==> src/rtl/digclk_pkg.sv <==
// Shared constants and helpers for the digital clock: BCD digit width, digit limits, hour limits.
package digclk_pkg;

    localparam int unsigned DIGIT_W          = 4;
    localparam int unsigned HOUR_MAX_DEFAULT = 23;

    typedef logic [DIGIT_W-1:0] bcd_t;

    localparam bcd_t SEC_L_MAX = 4'd9;
    localparam bcd_t SEC_H_MAX = 4'd5;
    localparam bcd_t MIN_L_MAX = 4'd9;
    localparam bcd_t MIN_H_MAX = 4'd5;
    localparam bcd_t HR_L_MAX  = 4'd9;

    // Full HH:MM:SS count, most significant digit first.
    typedef struct packed {
        bcd_t hr_h;
        bcd_t hr_l;
        bcd_t min_h;
        bcd_t min_l;
        bcd_t sec_h;
        bcd_t sec_l;
    } hms_t;

    // Tens and units digits of the top hour value.
    function automatic bcd_t hr_h_lim(input int unsigned hour_max);
        return bcd_t'(hour_max / 32'd10);
    endfunction

    function automatic bcd_t hr_l_lim(input int unsigned hour_max);
        return bcd_t'(hour_max % 32'd10);
    endfunction

    // Single BCD digit increment that wraps to 0 after max.
    function automatic bcd_t bcd_inc(input bcd_t d, input bcd_t max);
        return (d == max) ? '0 : bcd_t'(d + 4'd1);
    endfunction

endpackage

==> src/rtl/edge_sync_det.sv <==
// Synchroniser chain plus registered rising-edge pulse; a level already high
// when reset releases is ignored until it has been seen low.
module edge_sync_det #(
    parameter int unsigned SYNC_STAGES = 2
) (
    input  logic i_clk,
    input  logic i_rst,
    input  logic i_d,
    output logic o_pulse
);

    logic [SYNC_STAGES-1:0] r_sync;
    logic [SYNC_STAGES-1:0] r_valid;
    logic                   r_prev;
    logic                   r_armed;
    logic                   r_pulse;
    logic                   w_sync_out;

    assign w_sync_out = r_sync[SYNC_STAGES-1];
    assign o_pulse    = r_pulse;

    // r_valid tracks when the chain output holds a real post-reset sample,
    // so arming only happens once a genuine low has been observed.
    always_ff @(posedge i_clk) begin
        if (i_rst) begin
            r_sync  <= '0;
            r_valid <= '0;
            r_prev  <= 1'b0;
            r_armed <= 1'b0;
            r_pulse <= 1'b0;
        end else begin
            r_sync  <= {r_sync[SYNC_STAGES-2:0], i_d};
            r_valid <= {r_valid[SYNC_STAGES-2:0], 1'b1};
            r_prev  <= w_sync_out;
            r_armed <= r_armed | (r_valid[SYNC_STAGES-1] & ~w_sync_out);
            r_pulse <= w_sync_out & ~r_prev & r_armed;
        end
    end

endmodule

==> src/rtl/time_count_core.sv <==
// 24-hour BCD HH:MM:SS time-keeping core driven by a synchronised divider tick.
// Optional hourly chime output enabled by defining HOURLY_CHIME_EN.
module time_count_core
    import digclk_pkg::*;
#(
    parameter int unsigned SYNC_STAGES = 2,
    parameter int unsigned HOUR_MAX    = HOUR_MAX_DEFAULT
) (
    input  logic               CP,
    input  logic               CR,
    input  logic               clk_in,
    input  logic               run_en,
    input  logic               adj_min,
    input  logic               adj_hr,
    output logic [DIGIT_W-1:0] sec_l,
    output logic [DIGIT_W-1:0] sec_h,
    output logic [DIGIT_W-1:0] min_l,
    output logic [DIGIT_W-1:0] min_h,
    output logic [DIGIT_W-1:0] hr_l,
    output logic [DIGIT_W-1:0] hr_h,
    output logic               tick,
    output logic               day_pulse,
    output logic               chime
);

    localparam bcd_t HR_H_LIM = hr_h_lim(HOUR_MAX);
    localparam bcd_t HR_L_LIM = hr_l_lim(HOUR_MAX);

    hms_t r_t;
    hms_t w_nxt;
    logic r_day;
    logic w_tick;
    logic w_sec59;
    logic w_min59;
    logic w_hr_top;
    logic w_adv;
    logic w_min_step;
    logic w_hr_step;
    logic w_day;

    edge_sync_det #(
        .SYNC_STAGES (SYNC_STAGES)
    ) u_edge (
        .i_clk   (CP),
        .i_rst   (CR),
        .i_d     (clk_in),
        .o_pulse (w_tick)
    );

    // Next-count logic; any adjust pulse suppresses the tick's advance.
    always_comb begin
        w_nxt      = r_t;
        w_sec59    = (r_t.sec_h == SEC_H_MAX) && (r_t.sec_l == SEC_L_MAX);
        w_min59    = (r_t.min_h == MIN_H_MAX) && (r_t.min_l == MIN_L_MAX);
        w_hr_top   = (r_t.hr_h == HR_H_LIM) && (r_t.hr_l == HR_L_LIM);
        w_adv      = w_tick & run_en & ~adj_min & ~adj_hr;
        w_min_step = (w_adv & w_sec59) | adj_min;
        w_hr_step  = (w_adv & w_sec59 & w_min59) | adj_hr;
        w_day      = w_adv & w_sec59 & w_min59 & w_hr_top;

        if (w_adv) begin
            w_nxt.sec_l = bcd_inc(r_t.sec_l, SEC_L_MAX);
            if (r_t.sec_l == SEC_L_MAX)
                w_nxt.sec_h = bcd_inc(r_t.sec_h, SEC_H_MAX);
        end

        if (w_min_step) begin
            w_nxt.min_l = bcd_inc(r_t.min_l, MIN_L_MAX);
            if (r_t.min_l == MIN_L_MAX)
                w_nxt.min_h = bcd_inc(r_t.min_h, MIN_H_MAX);
        end

        if (w_hr_step) begin
            if (w_hr_top) begin
                w_nxt.hr_h = '0;
                w_nxt.hr_l = '0;
            end else begin
                w_nxt.hr_l = bcd_inc(r_t.hr_l, HR_L_MAX);
                if (r_t.hr_l == HR_L_MAX)
                    w_nxt.hr_h = bcd_t'(r_t.hr_h + 4'd1);
            end
        end
    end

    always_ff @(posedge CP) begin
        if (CR) begin
            r_t   <= '0;
            r_day <= 1'b0;
        end else begin
            r_t   <= w_nxt;
            r_day <= w_day;
        end
    end

`ifdef HOURLY_CHIME_EN
    logic r_chime;
    logic w_chime_c;

    // Last five seconds of each hour plus the top of the hour itself.
    always_comb begin
        w_chime_c = 1'b0;
        if (w_min59 && (r_t.sec_h == SEC_H_MAX) && (r_t.sec_l >= 4'd5))
            w_chime_c = 1'b1;
        if ((r_t.min_h == 4'd0) && (r_t.min_l == 4'd0) &&
            (r_t.sec_h == 4'd0) && (r_t.sec_l == 4'd0))
            w_chime_c = 1'b1;
    end

    always_ff @(posedge CP) begin
        if (CR)
            r_chime <= 1'b0;
        else
            r_chime <= w_chime_c;
    end

    assign chime = r_chime;
`else
    assign chime = 1'b0;
`endif

    assign sec_l     = r_t.sec_l;
    assign sec_h     = r_t.sec_h;
    assign min_l     = r_t.min_l;
    assign min_h     = r_t.min_h;
    assign hr_l      = r_t.hr_l;
    assign hr_h      = r_t.hr_h;
    assign tick      = w_tick;
    assign day_pulse = r_day;

endmodule

==> config.mk <==
export PLATFORM = ihp-sg13g2
export DESIGN_NAME = time_count_core
export DESIGN_NICKNAME = d
export VERILOG_FILES = /design/src/rtl/digclk_pkg.sv /design/src/rtl/edge_sync_det.sv /design/src/rtl/time_count_core.sv
export SDC_FILE = /design/constraint.sdc
export NUM_CORES = 1
export LEC_CHECK = 0
export BUFFER_PORTS_ARGS = -buffer_cell sg13g2_buf_2
export CAP_MARGIN = 20
export CORE_ASPECT_RATIO = 1.2
export CORE_MARGIN = 25
export CORE_UTILIZATION = 59
export DETAILED_ROUTE_END_ITERATION = 10
export PLACE_DENSITY = 0.86
export SETUP_SLACK_MARGIN = 0.5
export SYNTH_ARGS = -nofsm -noshare
export SYNTH_HDL_FRONTEND = slang
export SYNTH_SLANG_ARGS = --single-unit
==> constraint.sdc <==
create_clock -name CP -period 2.3 [get_ports CP]
set_input_delay 0.115 -clock CP [delete_from_list [all_inputs] [get_ports CP]]
set_output_delay 0.115 -clock CP [all_outputs]
set_load 0.05 [all_outputs]
**Word level (Yosys, flattened, before mapping)**

Index checks and enable logic that the tools add are counted.

- Input port bits: 6
- Logic and storage cells: 57
- Output and inout bits: 27
- Register bits: 32

- Equality and inequality tests: 7
- Multiplexer cells: 8
- Reduce and logical (&&, ||, !) cells: 7
- Add/subtract/negate cells: 6
- Bitwise gates (word level): 16

Operators by type and width:

| cell | count |
|---|---|
| adder 4 x 1 -> 4 bit, second input constant | 6 |
| two-way mux 4 bit | 6 |
| == test 4 bit, second input constant | 3 |
| bitwise AND 1 bit | 9 |
| == test 4 x 2 -> 1 bit, second input constant | 2 |
| == test 4 x 3 -> 1 bit, second input constant | 2 |
| two-way mux 8 bit | 1 |
| AND reduction 2 bit | 3 |
| inverter 1 bit | 4 |
| logical AND 1 bit | 3 |
| bitwise OR 1 bit | 3 |
| nonzero test 2 bit | 1 |
| two-way mux 1 bit | 1 |

**Depth between registers and ports, before layout**

Gate-level depths: netlist of run 1.

- Word-level depth: 7
- Mapped depth: 7
- Depth with buffers taken out: 6

**Hierarchy**

From an unflattened synthesis of run 1, not the netlist that was laid out.

- Cells, all modules: 178
- Area, all modules: 2,962.9 µm²

Modules (own cells, without submodules):

| module | area an instance (µm²) | sequential area each (µm²) | instances | cells each |
|---|---|---|---|---|
| time_count_core | 2,514.7 | 1,224.7 | 1 | 160 |
| edge_sync_det | 448.2 | 342.9 | 1 | 18 |

**Least setup slack after synthesis of run 1**

Ideal clock, no wire load.

- Kind: reg2reg
- Start point: reg r_t, in the netlist sec_h[0]
- End point: reg r_t, in the netlist hr_h[3]
- Setup slack: 0.854 ns
- Data required time: 2.182 ns
- Clock period less this slack: 1.446 ns
- Arrival time: 1.327 ns
- Stages on the path, launching flop included: 7
- Cell sequence: dfrbpq_1 -> nand2b_1 -> nor4_2 -> nand4_1 -> a22oi_1 -> nand4_1 -> mux2_1

- Word-level cells in the longest chain between the ends: 6

Ends and longest elaborated chain:

| item | RTL line | source |
|---|---|---|
| from (decl) | time_count_core.sv:29 | `hms_t r_t;` |
| from (signal assigned) | time_count_core.sv:90 | `r_t <= w_nxt;` |
| == test 4 x 3 -> 1 bit | time_count_core.sv:53 | `w_sec59 = (r_t.sec_h == SEC_H_MAX) && (r_t.sec_l == SEC_L_MAX);` |
| logical AND 1 bit | time_count_core.sv:53 |  |
| bitwise AND 1 bit (2 in series) | time_count_core.sv:58 | `w_hr_step = (w_adv & w_sec59 & w_min59) \| adj_hr;` |
| bitwise OR 1 bit | time_count_core.sv:58 |  |
| AND reduction 2 bit (no line) | - |  |

No other way between the ends.
A chain may end at the register's enable or synchronous reset.

**Final worst setup path of run 1**

Same ends and word-level chain as after synthesis.

==> impl_metrics.env, run 1 <==
export IMPL_cts_buffers=9
export IMPL_outcome="complete, no violations"
export IMPL_multiInputGateArea_um2=1280
export IMPL_wire_per_inst_um=21.4
export IMPL_hp_class="in2reg"
export IMPL_insertion_delay_ps=210
export IMPL_final_setup_viol_count=0
export IMPL_fillCellCount=244
export IMPL_totalWireLength_um=5380
export IMPL_cts_tree="done"
export IMPL_netlist_instances=182
export IMPL_use_metal3=0.0681
export IMPL_seq_area_um2=1570
export IMPL_path_clk_slew_ps=40
export IMPL_clk_path_buf_depth=2
export IMPL_rsz0062_at_grt="no"
export IMPL_ant_nets=0
export IMPL_final_nets=259
export IMPL_grtUsagemetal4=0.000325
export IMPL_worstSetupStartpointType="register"
export IMPL_crit_chain="nand2b_1, nor4_2, nand4_1, a22oi_1, nand4_1, mux2_1"
export IMPL_start_util=0.618
export IMPL_switching_power_mw=0.160
export IMPL_yosysWarningCount=1
export IMPL_postCtsSetupBuffers=0
export IMPL_vias_per_cell=5.49
export IMPL_synth_cell_area_um2=3000
export IMPL_busiest_layer="Metal2"
export IMPL_gp_congestion=0.488
export IMPL_grt_use_metal2=0.165
export IMPL_route_metal4_wl_um=190
export IMPL_syn_avg_cell_area_um2=16.5
export IMPL_fin_crit_ps=1470
export IMPL_tightest_slew_ps=262
export IMPL_coreArea_um2=4860
export IMPL_fp_dieW_um=115
export IMPL_clkPwrFrac=0.243
export IMPL_cp_required_ps=2400
export IMPL_layout_drive_gt1_share=0.175
export IMPL_fmax_mhz=682
export IMPL_fin_crit_sh=0.637
export IMPL_firstDrtPassIters=4
export IMPL_grt_pass1_wl_um=8710
export IMPL_path_class="reg2reg"
export IMPL_whs_ps=59.4
export IMPL_power_density_nw_per_um2=299
export IMPL_overflow=0
export IMPL_max_stage_delay_ps=280
export IMPL_crit_slowest_cell="a22oi_1"
export IMPL_dr_wl_metal3_um=1920
export IMPL_syn2layout_area_growth_pct=20.2
export IMPL_cell_internal_pwr_mw=0.921
export IMPL_ir_worst_vdd_mv=4.81
export IMPL_antenna_found_initial=0
export IMPL_worst_setup_path_end_kind="register"
export IMPL_layout_common_cells="32 x dfrbpq_1, 32 x tiehi, 31 x buf_2"
export IMPL_cpMostUsedCell="nand4_1"
export IMPL_drv_fanout=0
export IMPL_postCtsHoldBufs=0
export IMPL_grt_use_total=0.0555
export IMPL_ios=33
export IMPL_numClockSinks=32
export IMPL_grt_max_degree=9
export IMPL_wl_metal2_um=3280
export IMPL_setup_tns_ps=0
export IMPL_htreeDepth=3
export IMPL_grt_pass1_vias=1381
export IMPL_slew_headroom=0.896
export IMPL_num_rows=20
export IMPL_swShare=0.148
export IMPL_die_area_um2=14800
export IMPL_diodes=0
export IMPL_dr_first_iter_drc_count=96
export IMPL_p_seq_frac=0.711
export IMPL_synth_ff_latch_count=32
export IMPL_combPwrFrac=0.046
export IMPL_root_buffer="buf_4"
export IMPL_die_h_um=128
export IMPL_drv_slew=0
export IMPL_num_vias=1378
export IMPL_ys_types=32
export IMPL_cp_arrival_ps=1570
export IMPL_drc=0
export IMPL_cap_violations=0
export IMPL_crit_fanout=6
export IMPL_seq_area_frac_synth=0.522
export IMPL_power_leakage_nw=91.3
export IMPL_port_buffers=31
export IMPL_finalHoldViolations=0
export IMPL_n_tap_cell=0
export IMPL_ctsResizeCount=0
export IMPL_dp_hpwl_um=4140
export IMPL_fin_worst_skew_ps=3.43
export IMPL_final_core_util=0.742
==> area by class of cell <==
class                   count  area share
clock buffers               9      0.0362
multi-input cells         128       0.356
inverters                  14      0.0211
flip-flops and latches     32       0.434
repair buffers             35      0.0860
tie cells                  33      0.0664
==> flip-flops by register name (all words and copies together), names as in the netlist <==
name            cells
day_pulse           1
hr_h                4
hr_l                4
min_h               4
min_l               4
sec_h               4
sec_l               4
u_edge.o_pulse      1
u_edge.r_armed      1
u_edge.r_prev       1
u_edge.r_sync       2
u_edge.r_valid      2
==> synthesized netlist by cell type <==
cell type   n  area, um^2
xor2_1      1        14.5
nand3_1     8        72.6
a21oi_2     1        14.5
and4_1      2        29.0
a21o_1      4        50.8
nand2_1    11        79.8
nor2b_1     8        72.6
or4_1       1        14.5
nor4_2      2        43.5
or3_1       1        12.7
nor3_1      4        36.3
mux2_1      5        90.7
o21ai_1     6        54.4
tiehi       1        7.26
nand4_1     5        54.4
nor2_1     19         138
tielo       1        7.26
and3_1      2        25.4
inv_1      14        76.2
nand2b_1   14         127
nand3b_1    4        50.8
a22oi_1     2        21.7
a21oi_1    15         136
buf_8       1        23.6
dfrbpq_1   32        1570
xnor2_1     3        43.5
nor4_1      2        21.8
or2_1       3        27.2
buf_1       5        36.3
and2_1      3        27.2
a221oi_1    1        14.5
nor2_2      1        10.9
==> path summary, 6_finish.rpt <==
check / startpoint / to / slack (ps) / cells past startpoint
max reg2reg: sec_h[0] / hr_h[3] / 830 / 6
min reg2reg: u_edge.r_prev / u_edge.o_pulse / 240 / 1
min: clk_in / u_edge.r_sync[0] / 60 / 2
max: sec_h[0] / hr_h[3] / 830 / 6
==> kinds of logic (layout without fill, tap and decap cells) <==
family | count (synthesis) | in the layout | synth area share
AO/OA/AOI/OAI | 29 | 29 | 0.0973
multiplexers | 5 | 5 | 0.0302
XOR/XNOR | 4 | 4 | 0.0193
flip-flops | 32 | 32 | 0.522
buffers and inverters | 20 | 58 | 0.0453
other | 2 | 33 | 0.00483
AND/OR/NAND/NOR | 90 | 90 | 0.281
==> power groups by stage <==
stage / combinational [mW] / sequential (mW) / clock (mW)
CTS: 0.0494 / 0.768 / 0.272
global placement: 0.0482 / 0.776 / 0
global route: 0.0564 / 0.769 / 0.291
detailed placement: 0.0488 / 0.776 / 0
finish: 0.0498 / 0.769 / 0.262
floorplan: 0.0276 / 0.784 / 0
==> per-layer routing <==
layer	vias up	share of wire
Metal5	-	0
Metal4	0	0.035
Metal3	33	0.36
Metal2	594	0.61
Metal1	751	-
==> critical path: cells and delay by family (launching register included) <==
kind               cells  cell delay (ps)
DFF                    1              240
and+or+nand+nor        4              680
muxes                  1              160
AOI/OAI and AO/OA      1              280
==> stage by stage <==
step	cells	setup WS [ps]	area [um^2]	power [mW]
6_report	251	834	3610	1.08
2_1_floorplan	213	854	3230	0.811
4_1_cts	251	867	3610	1.09
3_3_place_gp	242	949	3480	0.824
3_5_place_dp	242	896	3480	0.825
5_1_grt	251	684	3610	1.12
Power figures use the tool's default switching activity.
==> inputs of run 2 (changes only) <==
CORE_UTILIZATION = 50   (was 59)
PLACE_DENSITY = 0.77   (was 0.86)
clock period = 1.22 ns   (was 2.3 ns; I/O delays follow)
==> run 2 against run 1 <==
  * The run now ends with negative setup slack unresolved
  * Via count grew 24%
  * Largest cell class unchanged
  * Clock power is 130% higher
  * Core utilization is 8.2 points higher
  * Critical endpoint is now hr_l[2]
  * Total power grew 100%
  * Clock skew up 4.4 ps
==> impl_metrics.env, run 2 (synthesis gave the netlist of run 1 again) <==
export IMPL_outcome="finished with violations"
export IMPL_violations="negative setup slack"
export IMPL_syn2layout_area_growth_pct=59.9
export IMPL_antenna_found_initial=0
export IMPL_overflow=0
export IMPL_port_buffers=31
export IMPL_grt_use_total=0.0543
export IMPL_worst_setup_path_end_kind="register"
export IMPL_fmax_mhz=763
export IMPL_final_common_cell="buf_1"
export IMPL_cts_buffers=9
export IMPL_fp_dieW_um=121
export IMPL_hp_class="in2reg"
export IMPL_dp_hpwl_um=4460
export IMPL_die_area_um2=16300
export IMPL_path_clk_slew_ps=40
export IMPL_tightest_slew_ps=177
export IMPL_path_class="reg2reg"
export IMPL_cts_tree="done"
export IMPL_totalWireLength_um=6890
export IMPL_total_power_mw=2.18
export IMPL_start_util=0.515
export IMPL_rsz0062_at_grt="yes"
export IMPL_drv_slew=0
export IMPL_ios=33
export IMPL_die_h_um=135
export IMPL_cp_required_ps=1330
export IMPL_insertion_delay_ps=230
export IMPL_htreeDepth=3
export IMPL_clk_path_buf_depth=2
export IMPL_fin_crit_ps=1310
export IMPL_vias_per_cell=5.36
export IMPL_dp_cells=277
export IMPL_final_setup_viol_count=8
export IMPL_num_rows=22
export IMPL_slew_headroom=0.929
export IMPL_layout_common_cells="41 x buf_1, 35 x buf_8, 32 x tiehi"
export IMPL_grt_pass1_vias=1514
export IMPL_cap_violations=0
export IMPL_final_cell_count_no_fill=319
export IMPL_wire_per_inst_um=21.6
export IMPL_dr_wl_metal3_um=2470
export IMPL_coreArea_um2=5830
export IMPL_whs_ps=13.3
export IMPL_route_metal4_wl_um=440
export IMPL_grt_max_degree=9
export IMPL_grt_pass1_wl_um=9410
export IMPL_worstSetupStartpointType="register"
export IMPL_fin_crit_sh=1.07
export IMPL_diodes=0
export IMPL_layout_drive_gt1_share=0.335
export IMPL_numClockSinks=32
export IMPL_ir_worst_vdd_mv=4.66
export IMPL_firstDrtPassIters=4
export IMPL_dr_first_iter_drc_count=128
export IMPL_gp_congestion=0.512
export IMPL_crit_fanout=6
export IMPL_power_density_nw_per_um2=454
export IMPL_drc=0
export IMPL_drv_fanout=0
export IMPL_root_buffer="buf_4"
export IMPL_finalWorstSetupSlack_ps=-90.0
export IMPL_finalHoldViolations=0
export IMPL_fin_worst_skew_ps=7.83
export IMPL_ant_nets=0
export IMPL_n_tap_cell=0
export IMPL_wl_metal2_um=3980
export IMPL_cp_arrival_ps=1420
export IMPL_final_core_util=0.824
export IMPL_fillCellCount=214
export IMPL_power_leakage_nw=113
export IMPL_num_vias=1711
export IMPL_top_layer="Metal4"
export IMPL_final_nets=321
-- run 2: final timing paths --
check        cells after the start        endpoint  slack [ps]           from
max                              7         hr_l[2]         -90       min_h[3]
min                              2        min_h[0]          10             CR
max reg2reg                      7         hr_l[2]         -90       min_h[3]
min reg2reg                      1  u_edge.o_pulse         230  u_edge.r_prev
-- run 2: critical path, cell delays in order, from the launching register on --
cell and delay [ps]:
dfrbpq_2 190, nand2b_2 110, nor4_2 160, nand4_1 210
buf_1 130, a21o_2 160, or4_1 180, a21oi_2 60
-- run 2: final cells by class --
type	instances	area, um^2	share of cell area
clock buffers	15	174	0.0363
inverters	14	76.2	0.0159
multi-input cells	128	1360	0.284
flip-flops and latches	32	1600	0.332
tie cells	33	240	0.0499
repair buffers	97	1350	0.282
-- run 2: per-stage QoR --
step	setup slack [ps]	area (um^2)	TNS, ps
2_1_floorplan	-87.3	3260	-174
3_3_place_gp	16.8	3770	0
3_5_place_dp	-26.9	3770	-26.9
4_1_cts	-6.83	4400	-6.83
5_1_grt	-132	4800	-1100
6_report	-90.0	4800	-459
-- run 2: power by group --
| group | internal [mW] | total (mW) | switching (mW) |
|---|---|---|---|
| logic | 0.0535 | 0.135 | 0.0813 |
| clock network | 0.325 | 0.597 | 0.272 |
| registers | 1.44 | 1.45 | 0.00652 |
-- run 2: repair_timing --
item / CTS / global route
setup buffers: 12 / 14
hold buffers: 1 / 0
pin swaps: 11 / 12
endpoints found under the setup margin: 44 / 44
resized for setup: 64 / 44
hold endpoints to repair: 1 / 0
-- run 2: layer usage --
layer	GRT usage	up-vias
Metal5	0	-
Metal4	0.000879	0
Metal3	0.0711	90
Metal2	0.156	741
Metal1	-	880
